File: config.mk
export PLATFORM = asap7
export DESIGN_NAME = rf_op_sequencer_flat
export DESIGN_NICKNAME = d
export VERILOG_FILES = /design/src/rtl/rf_pkg.sv /design/src/rtl/rf_op_sequencer_if.sv /design/src/rtl/rf_alu.sv /design/src/rtl/rf_op_sequencer.sv /design/src/flat_wrapper.sv
export SDC_FILE = /design/constraint.sdc
export NUM_CORES = 1
export LEC_CHECK = 0
export BUFFER_PORTS_ARGS = -buffer_cell BUFx4_ASAP7_75t_R
export CORE_MARGIN = 2
export CORE_UTILIZATION = 60
export CORNER = TC
export CTS_BUF_LIST = BUFx2_ASAP7_75t_R BUFx4_ASAP7_75t_R BUFx8_ASAP7_75t_R
export DETAILED_ROUTE_END_ITERATION = 6
export GPL_TIMING_DRIVEN = 0
export PLACE_DENSITY = 0.86
export SLEW_MARGIN = 20
export SYNTH_ARGS = -nofsm -noshare
export SYNTH_HDL_FRONTEND = slang
export SYNTH_SLANG_ARGS = --single-unit
export TNS_END_PERCENT = 20
File: constraint.sdc
# times in ps, capacitances in fF
create_clock -name Clk -period 1570 [get_ports Clk]
set_clock_uncertainty 15 [all_clocks]
set_input_delay 392.5 -clock Clk [delete_from_list [all_inputs] [get_ports Clk]]
set_output_delay 392.5 -clock Clk [all_outputs]
set_load 1 [all_outputs]
File: src/rtl/rf_pkg.sv
`default_nettype none
// rf_pkg: sizes, op codes and sequencer state encoding, shared with the register file.
// Rev 1.0
package rf_pkg;

  localparam int DATA_W   = 64;
  localparam int ADDR_W   = 8;
  localparam int NUM_REGS = 64;

  typedef enum logic [2:0] {
    OP_ADD  = 3'd0,
    OP_SUB  = 3'd1,
    OP_AND  = 3'd2,
    OP_OR   = 3'd3,
    OP_XOR  = 3'd4,
    OP_SLL  = 3'd5,
    OP_SRL  = 3'd6,
    OP_PASS = 3'd7
  } op_e;

  typedef enum logic [1:0] {
    S_IDLE    = 2'd0,
    S_ISSUE   = 2'd1,
    S_CAPTURE = 2'd2,
    S_WRITE   = 2'd3
  } state_e;

endpackage : rf_pkg
`default_nettype wire

File: src/rtl/rf_op_sequencer_if.sv
`default_nettype none
// rf_op_sequencer_if: command channel, register-file ports and completion status.
// Rev 1.0
interface rf_op_sequencer_if #(
  parameter int DATA_W = rf_pkg::DATA_W,
  parameter int ADDR_W = rf_pkg::ADDR_W
);

  logic              cmd_valid;
  logic              cmd_ready;
  logic [2:0]        cmd_op;
  logic [ADDR_W-1:0] cmd_rs1;
  logic [ADDR_W-1:0] cmd_rs2;
  logic [ADDR_W-1:0] cmd_rd;

  logic [ADDR_W-1:0] read_reg1;
  logic [ADDR_W-1:0] read_reg2;
  logic [DATA_W-1:0] read_data1;
  logic [DATA_W-1:0] read_data2;
  logic [ADDR_W-1:0] write_reg;
  logic [DATA_W-1:0] write_data;
  logic              reg_write;
  logic              En;

  logic              done;
  logic              err;
  logic [DATA_W-1:0] result;

  // master is the sequencer; slave is the control path plus register file.
  modport master (
    input  cmd_valid, cmd_op, cmd_rs1, cmd_rs2, cmd_rd, read_data1, read_data2,
    output cmd_ready, read_reg1, read_reg2, write_reg, write_data, reg_write, En,
           done, err, result
  );

  modport slave (
    output cmd_valid, cmd_op, cmd_rs1, cmd_rs2, cmd_rd, read_data1, read_data2,
    input  cmd_ready, read_reg1, read_reg2, write_reg, write_data, reg_write, En,
           done, err, result
  );

endinterface : rf_op_sequencer_if
`default_nettype wire

File: src/rtl/rf_alu.sv
`default_nettype none
// rf_alu: combinational (op, a, b) -> y; arithmetic wraps, shifts use the low bits of b.
// Rev 1.0
module rf_alu
  import rf_pkg::*;
#(
  parameter int DATA_W = rf_pkg::DATA_W
) (
  input  op_e               op,
  input  logic [DATA_W-1:0] a,
  input  logic [DATA_W-1:0] b,
  output logic [DATA_W-1:0] y
);

  localparam int SH_W = $clog2(DATA_W);

  logic [SH_W-1:0] shamt;

  assign shamt = b[SH_W-1:0];

  always_comb begin
    y = a;
    case (op)
      OP_ADD:  y = a + b;
      OP_SUB:  y = a - b;
      OP_AND:  y = a & b;
      OP_OR:   y = a | b;
      OP_XOR:  y = a ^ b;
      OP_SLL:  y = a << shamt;
      OP_SRL:  y = a >> shamt;
      OP_PASS: y = a;
      default: y = a;
    endcase
  end

endmodule : rf_alu
`default_nettype wire

File: src/rtl/rf_op_sequencer.sv
`default_nettype none
// rf_op_sequencer: accepts one command, reads rs1/rs2, computes and writes rd; 4 cycles per op.
// Rev 1.0
module rf_op_sequencer #(
  parameter int DATA_W   = rf_pkg::DATA_W,
  parameter int ADDR_W   = rf_pkg::ADDR_W,
  parameter int NUM_REGS = rf_pkg::NUM_REGS
) (
  input  logic              Clk,
  input  logic              Rst_n,
  rf_op_sequencer_if.master bus
);

  import rf_pkg::*;

  state_e            state;
  op_e               cur_op;
  logic [ADDR_W-1:0] cur_rd;
  logic              rs1_bad;
  logic              rs2_bad;
  logic              rd_bad;

  logic              cmd_ready;
  logic [ADDR_W-1:0] read_reg1;
  logic [ADDR_W-1:0] read_reg2;
  logic [ADDR_W-1:0] write_reg;
  logic [DATA_W-1:0] write_data;
  logic              reg_write;
  logic              wr_en;
  logic              done;
  logic              err;
  logic [DATA_W-1:0] result;

  logic [DATA_W-1:0] opnd_a;
  logic [DATA_W-1:0] opnd_b;
  logic [DATA_W-1:0] alu_y;
  logic              accept;

  function automatic logic out_of_range(input logic [ADDR_W-1:0] addr);
    return int'(addr) >= NUM_REGS;
  endfunction

  assign accept = (state == S_IDLE) && bus.cmd_valid && cmd_ready;

  // Out-of-range sources read as zero regardless of what the file returns.
  assign opnd_a = rs1_bad ? '0 : bus.read_data1;
  assign opnd_b = rs2_bad ? '0 : bus.read_data2;

  rf_alu #(
    .DATA_W (DATA_W)
  ) u_alu (
    .op (cur_op),
    .a  (opnd_a),
    .b  (opnd_b),
    .y  (alu_y)
  );

  always_ff @(posedge Clk or negedge Rst_n) begin
    if (!Rst_n) begin
      state      <= S_IDLE;
      cur_op     <= OP_ADD;
      cur_rd     <= '0;
      rs1_bad    <= 1'b0;
      rs2_bad    <= 1'b0;
      rd_bad     <= 1'b0;
      cmd_ready  <= 1'b0;
      read_reg1  <= '0;
      read_reg2  <= '0;
      write_reg  <= '0;
      write_data <= '0;
      reg_write  <= 1'b0;
      wr_en      <= 1'b0;
      done       <= 1'b0;
      err        <= 1'b0;
      result     <= '0;
    end else begin
      done <= 1'b0;
      err  <= 1'b0;
      case (state)
        S_IDLE: begin
          cmd_ready <= 1'b1;
          if (accept) begin
            cur_op    <= op_e'(bus.cmd_op);
            cur_rd    <= bus.cmd_rd;
            rs1_bad   <= out_of_range(bus.cmd_rs1);
            rs2_bad   <= out_of_range(bus.cmd_rs2);
            rd_bad    <= out_of_range(bus.cmd_rd);
            read_reg1 <= bus.cmd_rs1;
            read_reg2 <= bus.cmd_rs2;
            cmd_ready <= 1'b0;
            state     <= S_ISSUE;
          end
        end

        S_ISSUE: begin
          state <= S_CAPTURE;
        end

        S_CAPTURE: begin
          write_data <= alu_y;
          write_reg  <= cur_rd;
          reg_write  <= !rd_bad;
          wr_en      <= !rd_bad;
          state      <= S_WRITE;
        end

        S_WRITE: begin
          // Write lands on this edge; status and result surface together with the return to IDLE.
          reg_write  <= 1'b0;
          wr_en      <= 1'b0;
          write_reg  <= '0;
          write_data <= '0;
          read_reg1  <= '0;
          read_reg2  <= '0;
          result     <= write_data;
          done       <= 1'b1;
          err        <= rs1_bad | rs2_bad | rd_bad;
          cmd_ready  <= 1'b1;
          state      <= S_IDLE;
        end

        default: begin
          state <= S_IDLE;
        end
      endcase
    end
  end

  assign bus.cmd_ready  = cmd_ready;
  assign bus.read_reg1  = read_reg1;
  assign bus.read_reg2  = read_reg2;
  assign bus.write_reg  = write_reg;
  assign bus.write_data = write_data;
  assign bus.reg_write  = reg_write;
  assign bus.En         = wr_en;
  assign bus.done       = done;
  assign bus.err        = err;
  assign bus.result     = result;

endmodule : rf_op_sequencer
`default_nettype wire
File: src/flat_wrapper.sv
// flat-port wrapper written by rule: the top's interface ports become plain ports
module rf_op_sequencer_flat import rf_pkg::*;
#(
  parameter int DATA_W   = rf_pkg::DATA_W,
  parameter int ADDR_W   = rf_pkg::ADDR_W,
  parameter int NUM_REGS = rf_pkg::NUM_REGS
)
  (Clk, Rst_n, bus_cmd_valid, bus_cmd_op, bus_cmd_rs1, bus_cmd_rs2, bus_cmd_rd, bus_read_data1, bus_read_data2, bus_cmd_ready, bus_read_reg1, bus_read_reg2, bus_write_reg, bus_write_data, bus_reg_write, bus_En, bus_done, bus_err, bus_result);
  rf_op_sequencer_if #(.DATA_W(DATA_W), .ADDR_W(ADDR_W)) bus_i ();
  input  logic Clk;
  input  logic Rst_n;
  input wire logic [$bits(bus_i.cmd_valid)-1:0] bus_cmd_valid;
  input wire logic [$bits(bus_i.cmd_op)-1:0] bus_cmd_op;
  input wire logic [$bits(bus_i.cmd_rs1)-1:0] bus_cmd_rs1;
  input wire logic [$bits(bus_i.cmd_rs2)-1:0] bus_cmd_rs2;
  input wire logic [$bits(bus_i.cmd_rd)-1:0] bus_cmd_rd;
  input wire logic [$bits(bus_i.read_data1)-1:0] bus_read_data1;
  input wire logic [$bits(bus_i.read_data2)-1:0] bus_read_data2;
  output wire logic [$bits(bus_i.cmd_ready)-1:0] bus_cmd_ready;
  output wire logic [$bits(bus_i.read_reg1)-1:0] bus_read_reg1;
  output wire logic [$bits(bus_i.read_reg2)-1:0] bus_read_reg2;
  output wire logic [$bits(bus_i.write_reg)-1:0] bus_write_reg;
  output wire logic [$bits(bus_i.write_data)-1:0] bus_write_data;
  output wire logic [$bits(bus_i.reg_write)-1:0] bus_reg_write;
  output wire logic [$bits(bus_i.En)-1:0] bus_En;
  output wire logic [$bits(bus_i.done)-1:0] bus_done;
  output wire logic [$bits(bus_i.err)-1:0] bus_err;
  output wire logic [$bits(bus_i.result)-1:0] bus_result;
  assign bus_i.cmd_valid = bus_cmd_valid;
  assign bus_i.cmd_op = bus_cmd_op;
  assign bus_i.cmd_rs1 = bus_cmd_rs1;
  assign bus_i.cmd_rs2 = bus_cmd_rs2;
  assign bus_i.cmd_rd = bus_cmd_rd;
  assign bus_i.read_data1 = bus_read_data1;
  assign bus_i.read_data2 = bus_read_data2;
  assign bus_cmd_ready = bus_i.cmd_ready;
  assign bus_read_reg1 = bus_i.read_reg1;
  assign bus_read_reg2 = bus_i.read_reg2;
  assign bus_write_reg = bus_i.write_reg;
  assign bus_write_data = bus_i.write_data;
  assign bus_reg_write = bus_i.reg_write;
  assign bus_En = bus_i.En;
  assign bus_done = bus_i.done;
  assign bus_err = bus_i.err;
  assign bus_result = bus_i.result;
  rf_op_sequencer #(.DATA_W(DATA_W), .ADDR_W(ADDR_W), .NUM_REGS(NUM_REGS)) u_core (.Clk(Clk), .Rst_n(Rst_n), .bus(bus_i));
endmodule
* Word-level counts from Yosys, hierarchy flattened
Index checks and enable logic that the tools add are counted.
W data, S select, Z words.
** Cells by class
- Add/subtract/negate cells :: 2
- $mul :: 0
- Divide/modulo/power cells :: 0
- Magnitude comparators :: 3
- Equal/unequal tests :: 11
- Shift-type cells :: 2
- Muxes and demuxes :: 16
- Bitwise logic cells :: 5
- Reduce and logical (&&, ||, !) cells :: 9
** Operators by type and width (count)
- $pmux W64 S8 :: 1
- $mux W64 :: 2
- $pmux W64 S2 :: 1
- $add A64 B64 Y64 :: 1
- $and A64 B64 Y64 :: 1
- $or A64 B64 Y64 :: 1
- $shl A64 B6 Y64 :: 1
- $shr A64 B6 Y64 :: 1
- $sub A64 B64 Y64 :: 1
- $xor A64 B64 Y64 :: 1
- $pmux W8 S2 :: 3
- $ge A8 B7 Y1 const B :: 3
- $mux W8 :: 2
- $eq A3 B3 Y1 const B :: 4
- $pmux W2 S4 :: 1
- $eq A3 B2 Y1 const B :: 2
- $eq A2 B2 Y1 const B :: 2
- $pmux W1 S2 :: 2
- $reduce_and A2 Y1 :: 2
- $reduce_bool A2 Y1 :: 2
- $eq A3 B1 Y1 const B :: 1
- $logic_not A3 Y1 :: 1
- $mux W1 :: 3
- $eq A2 B1 Y1 const B :: 1
- 6 further kinds :: 8
** Storage, ports and cells
- Flip-flop bits (word level) :: 172
- Bits in latches :: 0
- Memory bits (writable) :: 0
- ROM bits :: 0
- Input bits :: 158
- Memories :: 0

* Longest topological paths before layout
Gate-level depths: netlist (run 1).
- Depth after elaboration :: 5
- Mapped depth :: 20
- Mapped depth without buffers :: 17

* Cells and area by module
A second synthesis (run 1) with hierarchy kept.
** Unflattened totals
- Cell total of the unflattened synthesis :: 3881
- Area total of the unflattened synthesis :: 434.513 µm²
** By module, submodules not included
- rf_alu :: instances 1, cells an instance 3067, area an instance 315.132 µm², seq. area each 0.000 µm²
- rf_op_sequencer :: instances 1, cells an instance 814, area an instance 119.381 µm², seq. area each 65.202 µm²

* Worst setup path before layout (run 1)
No wires, ideal clock.
- Path kind :: input to register
- Start :: in bus_read_data2[0]
- End :: reg u_core.write_data[60], in the netlist u_core.bus.write_data[60]
- Setup time :: 19.2 ps
- Data arrival time :: 908.2 ps
- Data required time :: 1535.8 ps
- Setup slack :: 627.6 ps
- Stages :: 18
- Path through :: BUFx2 > AND2x2 > BUFx2 > BUFx2 > AND2x2 > FAx1 > INVx1 > AO211x2 > AO32x1 > AO32x1 > OAI21x1 > AOI221x1 > OAI21x1 > AOI221x1 > OAI21x1 > AO221x1 > XOR2x2 > AO31x2
** Between the ends
- Longest elaborated chain between the ends :: 4
- Elaborated cells on any way between the ends :: 7
- Classes of those cells :: 2 x add/sub; 2 x shift; 3 x mux
** RTL lines
- start: declaration :: RTL line flat_wrapper.sv:18 : input wire logic [$bits(bus_i.read_data2)-1:0] bus_read_data2;
- $mux W64 (*) :: RTL line rf_op_sequencer.sv:47 : assign opnd_b = rs2_bad ? '0 : bus.read_data2;
- $sub A64 B64 Y64 (tied with other cells) :: RTL line rf_alu.sv:25 : OP_SUB: y = a - b;
- $pmux W64 S8 (*) :: RTL line rf_alu.sv:23 : case (op)
- $pmux W64 S2 (*) :: RTL line rf_op_sequencer.sv:79 : case (state)
- end signal: assignment :: RTL line rf_op_sequencer.sv:100 : write_data <= alu_y;
- end: declaration :: RTL line rf_op_sequencer.sv:27 : logic [DATA_W-1:0] write_data;
Mark *: on every way between the ends. The rest lies on a longest branch, timed or not.
A chain may end at the register's enable or synchronous reset.

* Final worst setup path (run 1)
Same ends and word-level chain as after synthesis.

==> results.toml, run 1 <==
[place]
dp_hpwl_um = 15350
globalplace.congestion = 0.8669
placed_cell_area_um2 = 461.1
post-place-ws_ps = 502.5
port_buffers = 304

[final_layout]
diodes = 0
final_cell_mix = "506 x AO21x1, 490 x AND2x2, 303 x BUFx4, 274 x NAND2x1, 270 x BUFx2"
postLayoutCoreUtil_pct = 68.60
num-nets-final = 4326
fin_area_um2 = 465.7
syn_to_final_growth_pct = 12.32
drive_above_1_share_pct = 44.96
largestRegisters = "u_core.bus.result (64), u_core.bus.write_data (64)"
final_common_cell = "AO21x1"

[synth]
async_flop_share_pct = 100.0
synth_cell_types = 48
synth-simple-area-share_pct = 29.86
ys.flop_type = "DFFASRHQNx1"
synth.avg_cell_area_um2 = 0.1130
synth_compound_area_share_pct = 38.66
yosys.area_share.xor_xnor_pct = 6.857
synth_seq_cells = 172
netlist_instances = 3671
synth.cell_area_um2 = 414.6
synth_seq_area_share_pct = 15.72
ys_warn_count = 1
synth_comb_area_leader = "compound AO/OA/AOI/OAI gates"
synthAdderAreaFrac_pct = 1.442

[setup_path]
cp-start-kind = "primary input"
worstSetupPathType = "primary input to register"
reg2reg_depth = 20
cp-end-kind = "register"
timing.rr.start = "u_core.rs2_bad"
cp_max_fo = 10
reg2reg_slack_ps = 689
r2r-end = "u_core.bus.write_data[60]"
worstPathRequired_ps = 1599
cp.arrival_ps = 1068

[timing]
setup_viol = 0
fmax_ghz = 0.9621
post-route-period-util_pct = 66.21
maxSlewHeadroom_pct = 60.83
hold_viol_final = 0
slew_violations = 0
fin_crit_ps = 1039
setup_ws_ps = 530.6
tightest_slew_ps = 125.3
final.setup.tns_ps = 0
grt_setup_unrepaired = "no"

[die]
die_h_um = 30.29
dieArea_um2 = 917.4
ios = 315
core_um2 = 678.8
start_util_pct = 61.08
die_x_um = 30.29
row_count = 96

[clock_network]
cts_hold_buffers = 0
cts.sinks = 172
cts_max_level = 4
cts_buffers = 17
cts_setup_buffers = 0
insertion_delay_ps = 65
cts_root_buf = "BUFx8"
clock_path_buffers = 2
cts_resized = 0
cts_tree = "done"
path_clk_slew_ps = 20

[routing]
antenna_left = 0
viasPerCell = 10.09
wl_um = 18440
dr_wl_m3_um = 7372
drc = 0
vias = 44616
wl_m4_um = 4382
wl_per_cell_um = 4.173
dr.pass1.iters = 7
wl_m2_um = 4333
drt_iter0_drc = 1710

[power_and_ir_drop]
total_power_mw = 2.232
ir_drop_v = 0.002022
powerDensity_mw_per_mm2 = 4793
p_leak_nw = 422.5

[global_routing]
grt_usage_pct = 22.45
grt_busiest_layer = "M2"
grtUsagem4_pct = 15.66
grt_pass1_wl_um = 24590
grt_pass1_vias = 36299
m3_usage_pct = 39.62
use_m2_pct = 42.49
grt-ovfl-total = 0
grt_max_degree = 65

[run_status]
status = "finished, final reports clean"

[hold_path]
hold_class = "register to register"
hold_depth = 1
min_to = "u_core.bus.write_reg[4]"
hp-start = "u_core.cur_rd[4]"

[flow_run]
maxCapViolCount = 0
-- Yosys cell counts, types with 80 or more instances --
cell	n	area share (%)
AO21x1	506	11
AND2x2	490	10
NAND2x1	274	5.8
BUFx2	270	4.7
INVx1	224	2.4
OA21x2	224	5.5
DFFASRHQNx1	172	16
AOI21x1	130	3.7
OA211x2	122	3.4
NOR2x1	119	2.5
XNOR2x2	110	4.3
AND3x1	105	2.2
OR3x1	97	2.0
OAI21x1	85	2.4
OR4x1	84	2.1
OR2x2	80	1.7
-- routing by layer --
layer,vias up,part of all wire [%]
M6,49,2.1
M3,6737,40
M5,345,9.9
M2,21792,23
M1,14052,-
M4,1641,24
M7,-,0.69
-- worst max-delay path, cell delays in order --
cell and delay [ps]:
BUFx4 22, BUFx2 32, AND2x2 43, BUFx2 43, BUFx2 45, AND2x2 35, FAx1 33, INVx1 24
AO211x2 27, AO32x1 37, AO32x1 45, OAI21x1 29, AOI221x1 48, OAI21x1 45, AOI221x1 35, OAI21x1 35
AO221x1 38, XOR2x2 26, AO31x2 21
-- report_power, final --
group	switching [mW]	internal, mW
Clock	0.0492	0.0449
Combinational	1.06	0.848
Sequential	0.0308	0.203
-- area by class of cell --
| class | count | area (um2) |
|---|---|---|
| Fill cell | 3821 | 213.1 |
| Sequential cell | 172 | 65.20 |
| Tie cell | 172 | 7.523 |
| Buffer | 283 | 21.08 |
| Clock buffer | 19 | 3.324 |
| Timing Repair Buffer | 306 | 31.94 |
| Inverter | 224 | 9.798 |
| Clock inverter | 12 | 1.298 |
| Tap cell | 241 | 7.028 |
| Multi-Input combinational cell | 2991 | 318.5 |
-- through the flow --
stage                     cells  hold slack (ps)
after global placement     4387            41.27
after CTS                  4420            39.95
after global routing       4420            41.09
after detailed placement   4389            41.53
final                      4420            38.77
after floorplan            3842            39.30
-- how the worst max path moves through the flow --
stage | start | endpoint | slack [ps] | cells past startpoint
2_1_floorplan | bus_read_data2[0] | u_core.bus.write_data[60] | 628 | 18
6_report | bus_read_data2[0] | u_core.bus.write_data[60] | 531 | 19
3_5_place_dp | bus_read_data2[0] | u_core.bus.write_data[60] | 503 | 19
4_1_cts | bus_read_data2[0] | u_core.bus.write_data[60] | 568 | 19
5_1_grt | bus_read_data2[0] | u_core.bus.write_data[60] | 543 | 19
3_3_place_gp | bus_read_data2[0] | u_core.bus.write_data[60] | 505 | 19
-- cells by family after synthesis --
group | count (synthesis)
AO/OA/AOI/OAI | 1409
AND/OR/NAND/NOR | 1360
buffers and inverters | 507
XOR/XNOR | 177
flip-flops | 172
adder cells (fa/ha/maj) | 45
other | 1
Power figures use the tool's default switching activity.
==> inputs of run 2 (changes only) <==
- CORE_UTILIZATION: 60 -> 56
- PLACE_DENSITY: 0.86 -> 0.85
- clock period: 1570 -> 870 ps (I/O delays scaled with it)
==> results.toml, run 2 (synthesis results as in run 1) <==
[die]
die_h_um = 31.21
row_count = 100
die_x_um = 31.21
ios = 315
core_um2 = 731.9
start_util_pct = 56.65
dieArea_um2 = 974.1

[power_and_ir_drop]
pwr-share-seq_pct = 10.4
p_leak_nw = 422.2
power_switching_mw = 2.062
p_int_mw = 1.974
clkPwrFrac_pct = 4.1
ir_drop_v = 0.004386
p_comb_share_pct = 85.5
total_power_mw = 4.036
swShare_pct = 51.09
powerDensity_mw_per_mm2 = 8663

[final_layout]
postLayoutCoreUtil_pct = 63.65
final_cell_mix = "506 x AO21x1, 490 x AND2x2, 303 x BUFx4, 274 x NAND2x1, 272 x BUFx2"
syn_to_final_growth_pct = 12.35
largestRegisters = "u_core.bus.result (64), u_core.bus.write_data (64)"
diodes = 0
final_common_cell = "AO21x1"
num-nets-final = 4326
fin_area_um2 = 465.8
drive_above_1_share_pct = 44.96

[timing]
tightest_slew_ps = 127.9
hold_viol_final = 0
fin_crit_ps = 875.4
grt_setup_unrepaired = "no"
post-route-period-util_pct = 100.6
setup_ws_ps = -5.433
whs_ps = 39.01
setup_viol = 2
maxSlewHeadroom_pct = 60.04
fmax_ghz = 1.142
slew_violations = 0

[clock_network]
cts_root_buf = "BUFx8"
cts_buffers = 17
clock_path_buffers = 2
cts_setup_buffers = 0
path_clk_slew_ps = 18
cts_resized = 0
cts_tree = "done"
cts.sinks = 172
cts_hold_buffers = 0
insertion_delay_ps = 66
cts_max_level = 4

[setup_path]
worstSetupPathType = "register to register"
reg2reg_depth = 20
slowest_delay_ps = 79
cp_max_fo = 10
critPathSlowestCell = "DFFASRHQNx1"
crit_top_cell = "BUFx2"
cp_cell_sequence = "BUFx2 -> BUFx2 -> BUFx2 -> AND2x2 -> BUFx2 -> BUFx2 -> AND2x2 -> FAx1 -> INVx1 -> AO211x2 -> AO32x1 -> AO32x1 -> OAI21x1 -> AOI221x1 -> OAI21x1 -> AOI221x1 -> OAI21x1 -> AO221x1 -> XOR2x2 -> AO31x2"
cp-start-kind = "register"
timing.rr.start = "u_core.rs2_bad"
cp.arrival_ps = 908
worstPathRequired_ps = 903
cp-end-kind = "register"
crit_family = "compound AO/OA/AOI/OAI gates"
r2r-end = "u_core.bus.write_data[60]"
crit_buf_inv = 6
reg2reg_slack_ps = -5

[place]
placed_cell_area_um2 = 461.4
port_buffers = 304
dp_hpwl_um = 15440
globalplace.congestion = 0.8506
post-place-ws_ps = -18.03

[routing]
vias = 44656
dr.pass1.iters = 7
wl_um = 18460
wl_per_cell_um = 4.168
wl_m2_um = 4350
dr_wl_m3_um = 7438
viasPerCell = 10.08
wl_m4_um = 4656
drt_iter0_drc = 1721
antenna_left = 0
drc = 0

[hold_path]
hold_class = "register to register"
min_to = "u_core.bus.write_reg[6]"
hp-start = "u_core.cur_rd[6]"
hold_depth = 1

[flow_run]
maxCapViolCount = 0

[run_status]
status = "finished with violations"
violations = "negative setup slack"

[global_routing]
grt_pass1_vias = 36111
grt_max_degree = 71
grt-ovfl-total = 0
grt_pass1_wl_um = 24620
grt_usage_pct = 21.38
## run 2: power groups by stage
| stage | clock network (mW) | logic, mW | registers (mW) |
|---|---|---|---|
| after CTS | 0.164 | 3.30 | 0.421 |
| final | 0.164 | 3.45 | 0.421 |
| after floorplan | 0 | 2.56 | 0.415 |
| after detailed placement | 0 | 3.30 | 0.426 |
| after global placement | 0 | 3.28 | 0.424 |
| after global routing | 0.171 | 3.45 | 0.425 |
## run 2: worst reg2reg max path: cells and delay by family (launching register included)
| family | cells | stage delay, ps |
|---|---|---|
| AO/OA/AOI/OAI | 10 | 365 |
| flip-flops | 1 | 79 |
| buffers and inverters | 6 | 255 |
| AND/OR/NAND/NOR | 2 | 87 |
| XOR/XNOR | 1 | 26 |
| adder cells (fa/ha/maj) | 1 | 32 |
## run 2: per-stage QoR
stage / setup TNS, ps / cells
after floorplan: 0 / 3842
after global placement: -41.07 / 4397
after detailed placement: -48.39 / 4399
after CTS: 0 / 4430
after global routing: 0 / 4430
final: -6.086 / 4430
## run 2: worst max-delay path by stage
stage	slack (ps)	cells past startpoint	start	end
5_1_grt	3	20	u_core.rs2_bad	u_core.bus.write_data[60]
3_5_place_dp	-18	19	bus_read_data2[0]	u_core.bus.write_data[60]
6_report	-5	20	u_core.rs2_bad	u_core.bus.write_data[60]
4_1_cts	33	20	u_core.rs2_bad	u_core.bus.write_data[60]
3_3_place_gp	-18	19	bus_read_data2[0]	u_core.bus.write_data[60]
2_1_floorplan	103	18	bus_read_data2[0]	u_core.bus.write_data[60]
## run 2: per-layer routing
| metal | up-vias | track usage (%) | share of wire [%] |
|---|---|---|---|
| M1 | 14053 | - | - |
| M2 | 21990 | 41.44 | 24 |
| M3 | 6743 | 37.98 | 40 |
| M4 | 1558 | 16.21 | 25 |
| M5 | 298 | 10.97 | 9.6 |
| M6 | 14 | 0.01242 | 1.3 |
| M7 | - | 0.005718 | 0.027 |
## run 2: layout make-up
class                   count  area, um2
multi-input cells        2991      318.5
fillers                  4129      266.1
flip-flops and latches    172      65.20
repair buffers            306      31.94
plain buffers             283      21.08
inverters                 224      9.798
tie cells                 172      7.523
well taps                 251      7.319
clock buffers              19      3.120
clock inverters            12      1.327
